`src/rtl/instr_sequencer_if.sv`:
```
// Instruction fetch and data-memory completion handshake between the
// sequencer (master) and the memory subsystem (slave).
interface instr_sequencer_if;
  logic       imem_req;
  logic [7:0] imem_addr;
  logic [7:0] imem_rdata;
  logic       imem_valid;
  logic       dmem_done;

  modport master (
    output imem_req,
    output imem_addr,
    input  imem_rdata,
    input  imem_valid,
    input  dmem_done
  );

  modport slave (
    input  imem_req,
    input  imem_addr,
    output imem_rdata,
    output imem_valid,
    output dmem_done
  );
endinterface

```
`src/rtl/instr_sequencer.sv`:
```
// Multi-cycle fetch/sequencing unit for the 8-bit non-pipelined processor.
// Fetches instructions over a req/valid handshake, holds them in the IR and
// walks one-hot stage enables (decode/execute/mem/writeback) that gate the
// control unit's datapath strobes. Tracks PC, retired count, halt and a
// fetch-timeout fault. Every output is a register or a decode of state.
module instr_sequencer #(
  parameter logic [7:0]  RESET_PC      = 8'h00,
  parameter int unsigned FETCH_TIMEOUT = 15,
  parameter logic [2:0]  HALT_OPCODE   = 3'b011
) (
  input  logic                     clk,
  input  logic                     reset,
  instr_sequencer_if.master        mem_if,
  input  logic                     start,
  output logic [2:0]               output_ctrl_unit_opcode,
  output logic [4:0]               ir_operands,
  output logic [7:0]               pc,
  output logic                     decode_en,
  output logic                     execute_en,
  output logic                     mem_en,
  output logic                     wb_en,
  output logic                     halted,
  output logic                     fault,
  output logic [15:0]              retired_count
);

  typedef enum logic [2:0] {
    S_IDLE,
    S_FETCH,
    S_DECODE,
    S_EXECUTE,
    S_MEM,
    S_WB,
    S_HALTED,
    S_FAULT
  } state_t;

  // Timeout count value at which one more empty FETCH cycle means FAULT.
  localparam logic [7:0] TO_LAST = 8'(FETCH_TIMEOUT - 1);

  state_t      state_q, state_d;
  logic [7:0]  pc_q, pc_d;
  logic [7:0]  ir_q, ir_d;
  logic [7:0]  to_cnt_q, to_cnt_d;
  logic [15:0] retired_q, retired_d;
  logic        retire;

  // Opcodes 110 (load) and 111 (store) go through MEM; bit 5 picks store.
  logic is_mem_op;
  logic is_store;
  assign is_mem_op = (ir_q[7:6] == 2'b11);
  assign is_store  = ir_q[5];

  // State and architectural registers; reset abandons any in-flight instruction.
  // NOTE: sequential state uses non-blocking assignments so every register
  // samples the pre-edge values regardless of statement order.
  always_ff @(posedge clk or posedge reset) begin
    if (reset) begin
      state_q   <= S_IDLE;
      pc_q      <= RESET_PC;
      ir_q      <= 8'h00;
      to_cnt_q  <= 8'h00;
      retired_q <= 16'h0000;
    end else begin
      state_q   <= state_d;
      pc_q      <= pc_d;
      ir_q      <= ir_d;
      to_cnt_q  <= to_cnt_d;
      retired_q <= retired_d;
    end
  end

  // Next-state and register updates for the fetch/decode/execute/mem/wb walk.
  // NOTE: every variable gets a default before the case so no path leaves
  // one unassigned, which would otherwise infer a latch.
  always_comb begin
    state_d  = state_q;
    pc_d     = pc_q;
    ir_d     = ir_q;
    to_cnt_d = to_cnt_q;
    retire   = 1'b0;
    unique case (state_q)
      S_IDLE: begin
        if (start) state_d = S_FETCH;
      end
      S_FETCH: begin
        if (mem_if.imem_valid) begin
          // A valid word on the final allowed cycle still wins over the fault.
          ir_d     = mem_if.imem_rdata;
          pc_d     = pc_q + 8'd1;
          to_cnt_d = 8'h00;
          state_d  = S_DECODE;
        end else begin
          to_cnt_d = to_cnt_q + 8'd1;
          if (to_cnt_q == TO_LAST) state_d = S_FAULT;
        end
      end
      S_DECODE: begin
        if (ir_q[7:5] == HALT_OPCODE) begin
          state_d = S_HALTED;
          retire  = 1'b1;
        end else begin
          state_d = S_EXECUTE;
        end
      end
      S_EXECUTE: begin
        state_d = is_mem_op ? S_MEM : S_WB;
      end
      S_MEM: begin
        if (mem_if.dmem_done) begin
          if (is_store) begin
            // Stores have nothing to write back; they retire here.
            state_d = S_FETCH;
            retire  = 1'b1;
          end else begin
            state_d = S_WB;
          end
        end
      end
      S_WB: begin
        state_d = S_FETCH;
        retire  = 1'b1;
      end
      default: begin
        // HALTED and FAULT are terminal until reset.
        state_d = state_q;
      end
    endcase
  end

  // Saturating retired-instruction counter.
  always_comb begin
    retired_d = retired_q;
    if (retire && (retired_q != 16'hFFFF)) retired_d = retired_q + 16'd1;
  end

  // Moore outputs: decoded from state so they drop as soon as reset hits.
  assign mem_if.imem_req  = (state_q == S_FETCH);
  assign mem_if.imem_addr = pc_q;

  assign decode_en  = (state_q == S_DECODE);
  assign execute_en = (state_q == S_EXECUTE);
  assign mem_en     = (state_q == S_MEM);
  assign wb_en      = (state_q == S_WB);
  assign halted     = (state_q == S_HALTED);
  assign fault      = (state_q == S_FAULT);

  assign output_ctrl_unit_opcode = ir_q[7:5];
  assign ir_operands             = ir_q[4:0];
  assign pc                      = pc_q;
  assign retired_count           = retired_q;

endmodule

```
`src/flat_wrapper.sv`:
```
// flat-port wrapper written by rule: the top's interface ports become plain ports
module instr_sequencer_flat 
#(
  parameter logic [7:0]  RESET_PC      = 8'h00,
  parameter int unsigned FETCH_TIMEOUT = 15,
  parameter logic [2:0]  HALT_OPCODE   = 3'b011
)
  (clk, reset, start, output_ctrl_unit_opcode, ir_operands, pc, decode_en, execute_en, mem_en, wb_en, halted, fault, retired_count, mem_if_imem_req, mem_if_imem_addr, mem_if_imem_rdata, mem_if_imem_valid, mem_if_dmem_done);
  instr_sequencer_if mem_if_i ();
  input  logic clk;
  input  logic reset;
  input  logic start;
  output logic [2:0] output_ctrl_unit_opcode;
  output logic [4:0] ir_operands;
  output logic [7:0] pc;
  output logic decode_en;
  output logic execute_en;
  output logic mem_en;
  output logic wb_en;
  output logic halted;
  output logic fault;
  output logic [15:0] retired_count;
  output wire logic [$bits(mem_if_i.imem_req)-1:0] mem_if_imem_req;
  output wire logic [$bits(mem_if_i.imem_addr)-1:0] mem_if_imem_addr;
  input wire logic [$bits(mem_if_i.imem_rdata)-1:0] mem_if_imem_rdata;
  input wire logic [$bits(mem_if_i.imem_valid)-1:0] mem_if_imem_valid;
  input wire logic [$bits(mem_if_i.dmem_done)-1:0] mem_if_dmem_done;
  assign mem_if_imem_req = mem_if_i.imem_req;
  assign mem_if_imem_addr = mem_if_i.imem_addr;
  assign mem_if_i.imem_rdata = mem_if_imem_rdata;
  assign mem_if_i.imem_valid = mem_if_imem_valid;
  assign mem_if_i.dmem_done = mem_if_dmem_done;
  instr_sequencer #(.RESET_PC(RESET_PC), .FETCH_TIMEOUT(FETCH_TIMEOUT), .HALT_OPCODE(HALT_OPCODE)) u_core (.clk(clk), .reset(reset), .mem_if(mem_if_i), .start(start), .output_ctrl_unit_opcode(output_ctrl_unit_opcode), .ir_operands(ir_operands), .pc(pc), .decode_en(decode_en), .execute_en(execute_en), .mem_en(mem_en), .wb_en(wb_en), .halted(halted), .fault(fault), .retired_count(retired_count));
endmodule
```
`config.mk`:
```
export PLATFORM = asap7
export DESIGN_NAME = instr_sequencer_flat
export DESIGN_NICKNAME = d
export VERILOG_FILES = /design/src/rtl/instr_sequencer_if.sv /design/src/rtl/instr_sequencer.sv /design/src/flat_wrapper.sv
export SDC_FILE = /design/constraint.sdc
export NUM_CORES = 1
export LEC_CHECK = 0
export ABC_AREA = 1
export BUFFER_PORTS_ARGS = -buffer_cell BUFx3_ASAP7_75t_R
export CAP_MARGIN = 10
export CORE_ASPECT_RATIO = 2
export CORE_UTILIZATION = 32
export CORNER = BC
export CTS_CLUSTER_DIAMETER = 5
export DETAILED_ROUTE_END_ITERATION = 8
export PLACE_DENSITY = 0.53
export SLEW_MARGIN = 0
export SYNTH_ARGS = -nofsm -noshare
export SYNTH_HDL_FRONTEND = slang
export SYNTH_SLANG_ARGS = --single-unit
export TNS_END_PERCENT = 10
```
`constraint.sdc`:
```
# times in ps, capacitances in fF
create_clock -name clk -period 465 [get_ports clk]
set_input_delay 93 -clock clk [delete_from_list [all_inputs] [get_ports clk]]
set_output_delay 93 -clock clk [all_outputs]
set_load 2 [all_outputs]
```
**After elaboration in Yosys (flattened, before gate mapping)**

Cells that the tools add are included.

- Add/subtract/negate cells: 3
- Reductions and logical operators: 5
- Multiplexer cells: 13
- Eq/ne operators: 14

Operator list:

| cell | number |
|---|---|
| 3-bit two-way mux | 6 |
| 3-bit one-hot mux with 6 select lines | 1 |
| 16-bit by 1-bit adder with 16-bit output (second input constant) | 1 |
| 8-bit by 1-bit adder with 8-bit output (second input constant) | 2 |
| 16-bit inequality test (second input constant) | 1 |
| 3-bit equality test (second input constant) | 4 |
| 3-bit by 2-bit equality test with 1-bit output (second input constant) | 3 |
| 8-bit by 4-bit equality test with 1-bit output (second input constant) | 1 |
| 8-bit two-way mux | 1 |
| 6-bit nonzero test | 1 |
| 1-bit two-way mux | 4 |
| 4-bit AND reduction | 1 |
| 3-bit by 1-bit equality test with 1-bit output (second input constant) | 1 |
| 3-bit logical NOT | 1 |
| 3-bit by 1-bit inequality test with 1-bit output (second input constant) | 1 |
| 1-bit one-hot mux with 3 select lines | 1 |
| 2-bit equality test (second input constant) | 1 |
| 2-bit by 1-bit inequality test with 1-bit output (second input constant) | 1 |
| 2-bit inequality test (second input constant) | 1 |
| 2-bit AND reduction | 1 |
| 1-bit logical AND | 1 |

- Input bits: 13
- Register bits: 43
- Logic and storage cells: 40

**Depth between registers and ports, before layout**

Gate-level depths: netlist of run 1.

- Depth in word-level cells: 4
- Mapped depth: 9

**Least setup slack after synthesis of run 1**

Ideal clock, no wire load.

- Path type: flip-flop to output port
- Start: register u_core.state_q[0]
- End: output mem_if_imem_req
- Data arrival time: 126.7 ps
- Stages on the path, launching flop included: 6
- Slack: 245.3 ps
- Required time: 372.0 ps
- Buffers on the path: 3
- Cells stage by stage: DFFASRHQNx1 -> BUFx3 -> INVx3 -> AND3x1 -> BUFx3 -> BUFx3

- Word-level cells in the longest chain between the ends: 1

RTL lines:

| what | RTL line | source |
|---|---|---|
| start, declared | instr_sequencer.sv:41 | `state_t state_q, state_d;` |
| start signal, assigned | instr_sequencer.sv:65 | `state_q <= state_d;` |
| 3-bit by 1-bit equality test with 1-bit output | instr_sequencer.sv:138 | `assign mem_if.imem_req = (state_q == S_FETCH);` |
| end, declared | flat_wrapper.sv:23 | `output wire logic [$bits(mem_if_i.imem_req)-1:0] mem_if_imem_req;` |

Every way passes these cells.

**Worst setup path after layout of run 1**

Ends and elaborated chain as after synthesis.

==> summary.txt, run 1 <==
Outcome
  • Result of the run: finished clean

Routing
  • Final wirelength: 706 µm
  • Routed via count divided by cell count: 5.13
  • Number of remaining DRC errors: 0
  • Drt pass-1 iters: 4
  • Violation count after the first detailed-route iteration: 31
  • Overall via count from detail_route: 2608
  • Number of routed nets with antenna violations: 0
  • Routed WL per cell: 1.39 µm

STA
  • Post-layout min period: 316 ps
  • Final count of pins violating max slew: 0
  • Upper clock frequency limit: 3170 MHz
  • Setup repair after global routing missed its margin: false
  • Worst-case setup margin in the final layout: 149 ps
  • Final setup violating endpoints: 0
  • Sum of negative setup slack: 0 ps
  • Slew of the pin with the lowest slew margin: 161 ps
  • Relative slew slack: 0.496
  • Final Hold Fails: 0
  • Period utilisation layout: 0.679
  • Worst-case clock skew: 2.64 ps

GRT
  • First-pass GRT wire length: 1220 µm
  • Via count of the first global-routing pass: 2612
  • Overall overflow remaining after global route: 0
  • Largest net degree at the start of global routing: 44
  • All-Layer GR Usage: 0.0526

Clock tree
  • Skew-Pair Late Insertion Delay: 42 ps
  • Cts bufs inserted: 5
  • TritonCTS clock tree: built
  • Hold Buf Count CTS: 0
  • Clock slew at the register clock pins of the worst setup and hold paths: 19 ps
  • Post-CTS setup buffer count: 0
  • Root buffer selected by CTS: BUFx4
  • # clock sinks: 43
  • Deepest level of the CTS H-tree: 2
  • Post-cts repair resize count: 0
  • Clk buf depth: 2

Synth
  • Part of the Yosys area used for sequential elements: 0.410
  • Post-synthesis area per instance: 0.132 µm²
  • Compound-gate portion of the synthesized area: 0.125
  • Post-Synthesis Cell Area: 39.7 µm²
  • Total of warnings raised by yosys: 1
  • Synth Instances: 300
  • Share of synthesized cell area in and, or, nand and nor gates: 0.291
  • Number of register bits inferred by synthesis: 43
  • Adder and majority gate portion of the synthesized area: 0
  • Combinational family with the most area after synthesis: simple AND/OR/NAND/NOR gates
  • Xor and xnor area share after synthesis: 0.0686
  • Count of unique library cells instantiated by Yosys: 29

Pwr
  • Internal Dissipation: 136 µW
  • Leakage power figure: 0.0280 µW
  • Part of the power in registers: 0.453
  • Proportion of power drawn by the clock network: 0.491
  • Power spent charging and discharging nets: 52.8 µW
  • Worst vdd ir: 0.00161 V
  • Comb power frac: 0.057
  • Ratio of total power to cell area: 3810 nW/µm²
  • Switching Fraction: 0.279

Placement
  • Post-placement worst setup slack: 198 ps
  • Detailed placement HPWL: 543 µm
  • Final GP Congestion: 0.512
  • Port bufs: 59

Setup path
  • Maximum net fanout on the critical path: 16
  • Kind of capture point of the worst setup path: output port
  • WS Path Type: reg2out
  • Data required time at the worst endpoint: 372 ps
  • Startpoint type of the worst setup path: register
  • Arr. time, crit path: 223 ps

Flow run
  • Number of max-capacitance violations reported: 0

Floorplan
  • Height of the chip: 17.8 µm
  • Initial standard-cell utilization of the core: 0.324
  • Area of the core: 123 µm²
  • I/O pin count: 60
  • X dimension of the die: 9.88 µm
  • Full die area: 175 µm²
  • Row Count: 58

Hold path
  • Type of the most critical hold path: reg2reg

Finish
  • Leading cell types in the layout, fill and taps excluded: 60 x BUFx3, 55 x INVx1, 43 x DFFASRHQNx1, 43 x TIEHIx1, 37 x NOR2x1
  • P&R area growth vs syn: 24.9%
  • Share of cells above drive strength 1: 0.258
  • Final Net Count: 404
  • Antenna diode instance count: 0
  • Most common cell after layout, fill and taps aside: BUFx3
-- through the flow --
step	hold slack (ps)	power [µW]	utilization	instances	instance area, µm²
after floorplan	41.0	95.2	-	342	41.6
after global placement	43.2	99.1	0.397	500	48.7
after detailed placement	43.8	99.1	0.397	500	48.7
after CTS	44.0	192	0.405	508	49.6
after global routing	45.4	196	0.405	508	49.6
final	43.5	189	0.405	508	49.6
-- worst paths after layout --
path                                                     start  slack (ps)  cells after the start                                   to
min in group asynchronous                                reset          78                      3  u_core.retired_count[0]$_DFFE_PP0P_
max                              u_core.state_q[0]$_DFFE_PP0P_         149                      3                      mem_if_imem_req
max reg2reg                      u_core.state_q[2]$_DFFE_PP0P_         201                      6  u_core.retired_count[0]$_DFFE_PP0P_
min                        u_core.retired_count[3]$_DFFE_PP0P_          44                      1  u_core.retired_count[3]$_DFFE_PP0P_
max in group asynchronous                                reset         364                      3       u_core.to_cnt_q[1]$_DFFE_PP0P_
min reg2reg                u_core.retired_count[3]$_DFFE_PP0P_          44                      1  u_core.retired_count[3]$_DFFE_PP0P_
-- cell usage after synthesis --
master,number,area share
BUFx6f,2,0.0073
TIEHIx1,1,0.0011
NOR2x1,37,0.081
NAND2x2,3,0.011
BUFx3,4,0.0088
AND2x4,1,0.0037
AND2x2,5,0.011
AO22x1,2,0.0066
DFFASRHQNx1,43,0.41
INVx2,2,0.0029
INVx3,1,0.0018
INVx1,55,0.061
NOR2x2,3,0.011
OA21x2,1,0.0026
NAND3x1,9,0.036
OR3x1,1,0.0022
OR5x1,1,0.0029
AO32x1,2,0.0059
NAND2x1,36,0.079
OAI21x1,19,0.056
BUFx2,12,0.022
NOR3x1,3,0.012
AOI21x1,8,0.023
AND4x1,1,0.0026
XOR2x2,16,0.065
AND3x1,16,0.035
OR4x1,1,0.0026
XNOR2x2,1,0.0040
AO21x1,14,0.031
-- state kept, by name, summed over array words and instances, names as in the netlist --
signal	cells
u_core.retired_count	16
u_core.state_q	3
u_core.to_cnt_q	8
u_core.mem_if.imem_addr	8
u_core.ir_q	8
-- routing by layer --
metal | GRT usage | up-vias | wire, µm
M1 | - | 1049 | -
M2 | 0.119 | 1434 | 285
M4 | 0.0261 | 20 | 66
M6 | 0 | 0 | 0
M7 | 0 | - | 0
M5 | 0.0166 | 0 | 21
M3 | 0.0982 | 105 | 332
-- power groups by stage --
stage | sequential, µW | clock, µW | combinational, µW
CTS | 85.7 | 95.4 | 10.8
global route | 85.5 | 98.7 | 11.6
detailed placement | 88.4 | 0 | 10.8
global placement | 88.4 | 0 | 10.8
floorplan | 88.5 | 0 | 6.71
finish | 85.7 | 92.9 | 10.7
-- cell type report --
type	count	area [µm²]
Clock buffer	8	0.933
Tap cell	116	3.38
Multi-Input combinational cell	180	19.3
Timing Repair Buffer	60	5.25
Tie cell	43	1.88
Fill cell	670	73.0
Inverter	58	2.60
Sequential cell	43	16.3
-- worst max-delay path, stage by stage (launching register included) --
cell,delay [ps]
DFFASRHQNx1,69
INVx3,20
AND3x1,61
BUFx3,27
-- cells by family after synthesis --
logic type	Yosys count
compound gates	46
xor+xnor	17
buf+inv	76
flops	43
other cells	1
simple gates	117
(Power assumes the default switching activity.)
==> run 2, diff against run 1 <==
- clock period: 465 -> 332 ps (I/O delays scaled with it)
==> run 2 against run 1 <==
Against the previous run: sequential power grew 40%; cell area grew 0.18%; final cell count grew 0.20%; combinational power grew 40%; core utilization grew 0.071 points; critical path depth is the same; non-clock buffer count grew 1; wire length grew 0.99%; register-to-register slack lost 130 ps; die area is the same; critical path type unchanged; hold slack lost 1.8 ps; count of clock-buffer cells in the layout is the same.
==> summary.txt, run 2 (synthesis gave the netlist of run 1 again) <==
Placement
  • Final GP Congestion: 0.517 (+1.0%)
  • Post-placement worst setup slack: 78.2 ps (-120 ps)
  • Detailed placement HPWL: 558 µm (+2.8%)
  • Cells after DPL: 501 (+0.20%)
  • Port bufs: 59 (unchanged)

Floorplan
  • Area of the core: 123 µm² (unchanged)
  • Row Count: 58 (unchanged)
  • X dimension of the die: 9.88 µm (unchanged)
  • Height of the chip: 17.8 µm (unchanged)
  • Full die area: 175 µm² (unchanged)
  • Initial standard-cell utilization of the core: 0.324 (unchanged)
  • I/O pin count: 60 (unchanged)

Finish
  • Sequential cell area: 16.3 µm² (unchanged)
  • P&R area growth vs syn: 25.1%
  • Flip-flop count of the largest register after layout: 16 (unchanged)
  • Area used by multi-input combinational logic: 19.3 µm² (unchanged)
  • Post-route core utilization: 0.405 (+0.000714)
  • Final Net Count: 405 (+0.25%)
  • Antenna diode instance count: 0 (unchanged)
  • Fill cell count: 664 (-0.90%)
  • Leading cell types in the layout, fill and taps excluded: 61 x BUFx3, 55 x INVx1, 43 x DFFASRHQNx1, 43 x TIEHIx1, 37 x NOR2x1
  • Most common cell after layout, fill and taps aside: BUFx3
  • Non-filler instance count after layout: 509 (+0.20%)
  • Share of cells above drive strength 1: 0.260 (+0.00189)

STA
  • Period utilisation layout: 0.874
  • Final Hold Fails: 0 (unchanged)
  • Setup repair after global routing missed its margin: false
  • Worst-case clock skew: 2.64 ps (-0.00117 ps)
  • Final count of pins violating max slew: 0 (unchanged)
  • Worst-case setup margin in the final layout: 41.8 ps (-107 ps)
  • Post-layout min period: 290 ps
  • Sum of negative setup slack: 0 ps (unchanged)
  • Final setup violating endpoints: 0 (unchanged)
  • Relative slew slack: 0.681 (+0.184)
  • Slew of the pin with the lowest slew margin: 102 ps (-59.0 ps)
  • Upper clock frequency limit: 3450 MHz

GRT
  • Largest net degree at the start of global routing: 44 (unchanged)
  • First-pass GRT wire length: 1190 µm (-2.6%)
  • Overall overflow remaining after global route: 0 (unchanged)
  • Via count of the first global-routing pass: 2522 (-3.4%)
  • All-Layer GR Usage: 0.0520 (-0.000535)

Hold path
  • Type of the most critical hold path: in2reg

Flow run
  • Number of max-capacitance violations reported: 0 (unchanged)

Routing
  • Drt pass-1 iters: 3 (-1)
  • Routed WL per cell: 1.40 µm (+0.79%)
  • Violation count after the first detailed-route iteration: 25 (-19%)
  • Final wirelength: 713 µm (+0.99%)
  • Overall via count from detail_route: 2571 (-1.4%)
  • Number of remaining DRC errors: 0 (unchanged)
  • Number of routed nets with antenna violations: 0 (unchanged)
  • Routed via count divided by cell count: 5.05 (-1.6%)

Clock tree
  • # clock sinks: 43 (unchanged)
  • Skew-Pair Late Insertion Delay: 43 ps (about the same)
  • TritonCTS clock tree: built
  • Clk buf depth: 2 (unchanged)
  • Hold Buf Count CTS: 0 (unchanged)
  • Post-CTS setup buffer count: 0 (unchanged)
  • Root buffer selected by CTS: BUFx4
  • Clock slew at the register clock pins of the worst setup and hold paths: 20 ps (about the same)
  • Post-cts repair resize count: 0 (unchanged)
  • Cts bufs inserted: 5 (unchanged)
  • Deepest level of the CTS H-tree: 2 (unchanged)

Setup path
  • WS Path Type: reg2out
  • Cell family with the largest share of critical-path delay: flip-flops
  • Worst-path cell chain: INVx3, AND3x1, BUFx3
  • Buf/Inv on CP: 2 (unchanged)
  • Kind of capture point of the worst setup path: output port
  • Maximum net fanout on the critical path: 16 (unchanged)
  • Startpoint type of the worst setup path: register
  • Slowest Stage Delay on Critical Path: 69 ps (about the same)
  • Cell at the slowest stage of the critical path: DFFASRHQNx1
  • Arr. time, crit path: 224 ps (about the same)
  • Data required time at the worst endpoint: 266 ps (-106 ps)

Pwr
  • Leakage power figure: 0.0281 µW (+0.56%)
  • Ratio of total power to cell area: 5340 nW/µm² (+40%)
  • Worst vdd ir: 0.00226 V (+40%)

Outcome
  • Result of the run: finished clean
## run 2: cell count changes in the layout (fill, tap and decap cells not counted)
cell	before	now
BUFx3	60	61
## run 2: worst min-delay path, stage by stage
cell and delay, ps:
BUFx3 10, AND3x1 10, AO21x1 12
## run 2: final timing paths
| check | slack, ps | startpoint | endpoint | cells past startpoint |
|---|---|---|---|---|
| min in group asynchronous | 50 | reset | u_core.retired_count[7]$_DFFE_PP0P_ | 3 |
| hold / removal | 42 | mem_if_imem_rdata[0] | u_core.ir_q[0]$_DFFE_PP0P_ | 3 |
| hold reg to reg | 44 | u_core.retired_count[3]$_DFFE_PP0P_ | u_core.retired_count[3]$_DFFE_PP0P_ | 1 |
| setup reg to reg | 76 | u_core.state_q[0]$_DFFE_PP0P_ | u_core.mem_if.imem_addr[7]$_DFFE_PP0P_ | 6 |
| setup / recovery | 42 | u_core.state_q[0]$_DFFE_PP0P_ | mem_if_imem_req | 3 |
| max in group asynchronous | 257 | reset | u_core.to_cnt_q[4]$_DFFE_PP0P_ | 3 |
## run 2: per-layer routing
layer | vias up | global-route usage | wire, µm
M1 | 1051 | - | -
M2 | 1389 | 0.119 | 293
M3 | 111 | 0.0959 | 324
M4 | 20 | 0.0257 | 72
M5 | 0 | 0.0166 | 22
M6 | 0 | 0 | 0
M7 | - | 0 | 0
## run 2: final cells by class
class                      count  area share
multi-input combinational    180       0.388
clock buffer                   8      0.0188
timing repair buffer          61       0.107
inverter                      58      0.0522
sequential                    43       0.328
tie                           43      0.0378
tap                          116      0.0681
## run 2: where the power goes
part / switching [µW] / total [µW] / internal (µW) / leakage [µW]
Clock: 63.7 / 131 / 67.0 / 0.000728
Combinational: 10.9 / 15.0 / 4.14 / 0.0228
Sequential: 0 / 120 / 120 / 0.00461
Total: 74.5 / 266 / 191 / 0.0281
## run 2: through the flow
stage / area, µm² / power [µW] / hold WS (ps)
2_1_floorplan: 41.6 / 133 / 41.0
3_3_place_gp: 48.8 / 139 / 43.1
3_5_place_dp: 48.8 / 139 / 44.2
4_1_cts: 49.7 / 271 / 40.8
5_1_grt: 49.7 / 276 / 40.0
6_report: 49.7 / 266 / 41.7
==> run 3, diff against run 2 <==
==> constraint.sdc (replaced) <==
# times in ps, capacitances in fF
create_clock -name clk -period 332 [get_ports clk]
set_input_delay 16.6 -clock clk [delete_from_list [all_inputs] [get_ports clk]]
set_output_delay 16.6 -clock clk [all_outputs]
set_load 2 [all_outputs]
==> run 3 against run 2 <==
Against the previous run: register-to-register slack about the same; flip-flop and latch count unchanged; total power increased by 1.0%; wire length increased by 1.7%; count of clock-buffer cells in the layout unchanged; sequential power about the same.
==> summary.txt, run 3 (synthesis gave the netlist of run 1 again) <==
Finish
  • Most common cell after layout, fill and taps aside: BUFx3
  • Post-route core utilization: 0.411 (+0.00535)
  • Final Net Count: 414 (+2.2%)
  • Flip-flop count of the largest register after layout: 16 (unchanged)
  • Leading cell types in the layout, fill and taps excluded: 61 x BUFx3, 55 x INVx1, 43 x DFFASRHQNx1, 43 x TIEHIx1, 37 x NOR2x1
  • P&R area growth vs syn: 26.8%
  • Antenna diode instance count: 0 (unchanged)
  • Share of cells above drive strength 1: 0.276 (+0.0166)

Clock tree
  • Cts bufs inserted: 5 (unchanged)
  • TritonCTS clock tree: built
  • Skew-Pair Late Insertion Delay: 42 ps (about the same)
  • Clock slew at the register clock pins of the worst setup and hold paths: 18 ps (about the same)
  • Clk buf depth: 2 (unchanged)
  • Post-cts repair resize count: 0 (unchanged)
  • Deepest level of the CTS H-tree: 2 (unchanged)
  • Root buffer selected by CTS: BUFx4
  • # clock sinks: 43 (unchanged)

Pwr
  • Ratio of total power to cell area: 5330 nW/µm² (-0.31%)
  • Leakage power figure: 0.0285 µW (+1.4%)
  • Worst vdd ir: 0.00184 V (-18%)
  • Post-route total power: 268 µW (+1.0%)

GRT
  • Overall overflow remaining after global route: 0 (unchanged)
  • Largest net degree at the start of global routing: 26 (-41%)
  • Global Route M4 Usage: 0.0222 (-0.00347)
  • First-pass GRT wire length: 1220 µm (+2.4%)
  • Global routing M3 resource utilization: 0.100 (+0.00443)
  • Most Crowded Layer GR: M2
  • Via count of the first global-routing pass: 2593 (+2.8%)
  • All-Layer GR Usage: 0.0531 (+0.00107)
  • M2 usage: 0.122 (+0.00312)

Floorplan
  • X dimension of the die: 9.88 µm (unchanged)
  • I/O pin count: 60 (unchanged)
  • Row Count: 58 (unchanged)
  • Full die area: 175 µm² (unchanged)
  • Initial standard-cell utilization of the core: 0.324 (unchanged)
  • Area of the core: 123 µm² (unchanged)
  • Height of the chip: 17.8 µm (unchanged)

Setup path
  • WS Path Type: reg2reg
  • Cell at the slowest stage of the critical path: DFFASRHQNx1
  • Kind of capture point of the worst setup path: register
  • Worst-path cell chain: INVx3, AND3x1, NAND2x2, NOR3x1, NAND2x1, XOR2x2
  • RR Startpoint: u_core.state_q[0]$_DFFE_PP0P_
  • Arr. time, crit path: 286 ps (+62 ps)
  • Start point of the critical path: u_core.state_q[0]$_DFFE_PP0P_
  • Data required time at the worst endpoint: 362 ps (+96 ps)
  • Maximum net fanout on the critical path: 16 (unchanged)
  • Startpoint type of the worst setup path: register
  • Slowest Stage Delay on Critical Path: 69 ps (about the same)

Flow run
  • Number of max-capacitance violations reported: 0 (unchanged)

STA
  • Period utilisation layout: 0.772 (-0.102)
  • Hold WS: 4.65 ps (-37.1 ps)
  • Worst-case clock skew: 2.26 ps (-0.379 ps)
  • Final count of pins violating max slew: 0 (unchanged)
  • Relative slew slack: 0.513 (-0.168)
  • Worst-case setup margin in the final layout: 75.7 ps (+33.9 ps)
  • Setup repair after global routing missed its margin: false
  • Post-layout min period: 256 ps (-33.9 ps)
  • Slew of the pin with the lowest slew margin: 156 ps (+53.7 ps)
  • Upper clock frequency limit: 3900 MHz (+13%)
  • Sum of negative setup slack: 0 ps (unchanged)
  • Final Hold Fails: 0 (unchanged)
  • Final setup violating endpoints: 0 (unchanged)

Routing
  • Number of remaining DRC errors: 0 (unchanged)
  • Overall via count from detail_route: 2637 (+2.6%)
  • Routed via count divided by cell count: 5.09 (+0.79%)
  • Number of routed nets with antenna violations: 0 (unchanged)
  • Violation count after the first detailed-route iteration: 55 (+120%)
  • Routed WL per cell: 1.40 µm (about the same)
  • Drt pass-1 iters: 2 (-1)
  • Final wirelength: 725 µm (+1.7%)

Placement
  • Detailed placement HPWL: 562 µm (+0.59%)
  • Post-placement worst setup slack: 77.8 ps (-0.416 ps)
  • Final GP Congestion: 0.522 (+0.99%)
  • Port bufs: 59 (unchanged)

Hold path
  • Critical hold path startpoint: mem_if_dmem_done
  • Type of the most critical hold path: in2reg

Outcome
  • Result of the run: finished clean
-- run 3: changes by cell type in the layout (fill, tap and decap cells not counted) --
cell,before,now
BUFx2,1,10
-- run 3: repair_timing --
item	in CTS	in global routing
setup buffers	0	0
hold buffers	9	0
hold endpoints to repair	9	0
-- run 3: area by class of cell --
class / instances / area [µm²]
tie: 43 / 1.88
inverter: 58 / 2.60
timing repair buffer: 70 / 5.99
multi-input combinational: 180 / 19.3
tap: 116 / 3.38
fill: 688 / 72.3
sequential: 43 / 16.3
clock buffer: 8 / 0.933
-- run 3: through the flow --
step           cells  instance area [µm²]
3_5_place_dp     501                 48.8
3_3_place_gp     501                 48.8
5_1_grt          518                 50.4
4_1_cts          518                 50.4
2_1_floorplan    342                 41.6
6_report         518                 50.4
-- run 3: critical path: cells and delay by family, from the launching register on --
| kind | cells | cell delay, ps |
|---|---|---|
| xor+xnor | 1 | 24 |
| buf+inv | 1 | 20 |
| flops | 1 | 69 |
| simple gates | 4 | 125 |
-- run 3: path summary, 6_finish.rpt --
path | end | slack, ps | cells past startpoint
setup / recovery | u_core.mem_if.imem_addr[7]$_DFFE_PP0P_ | 76 | 6
hold / removal | u_core.state_q[2]$_DFFE_PP0P_ | 5 | 4
setup reg to reg | u_core.mem_if.imem_addr[7]$_DFFE_PP0P_ | 76 | 6
hold reg to reg | u_core.retired_count[3]$_DFFE_PP0P_ | 43 | 1
max in group asynchronous | u_core.to_cnt_q[2]$_DFFE_PP0P_ | 247 | 3
min in group asynchronous | u_core.ir_q[2]$_DFFE_PP0P_ | 11 | 2
-- run 3: routing by layer --
layer	up-vias	wire, µm
M7	-	0
M6	0	0
M5	0	20
M4	20	60
M1	1069	-
M2	1438	310
M3	110	334
-- run 3: where the power goes --
group	leakage [µW]	total, µW	internal, µW	switching, µW
combinational	0.0232	17.6	5.91	11.7
clock	0.000728	131	67.0	63.7
sequential	0.00461	120	120	0
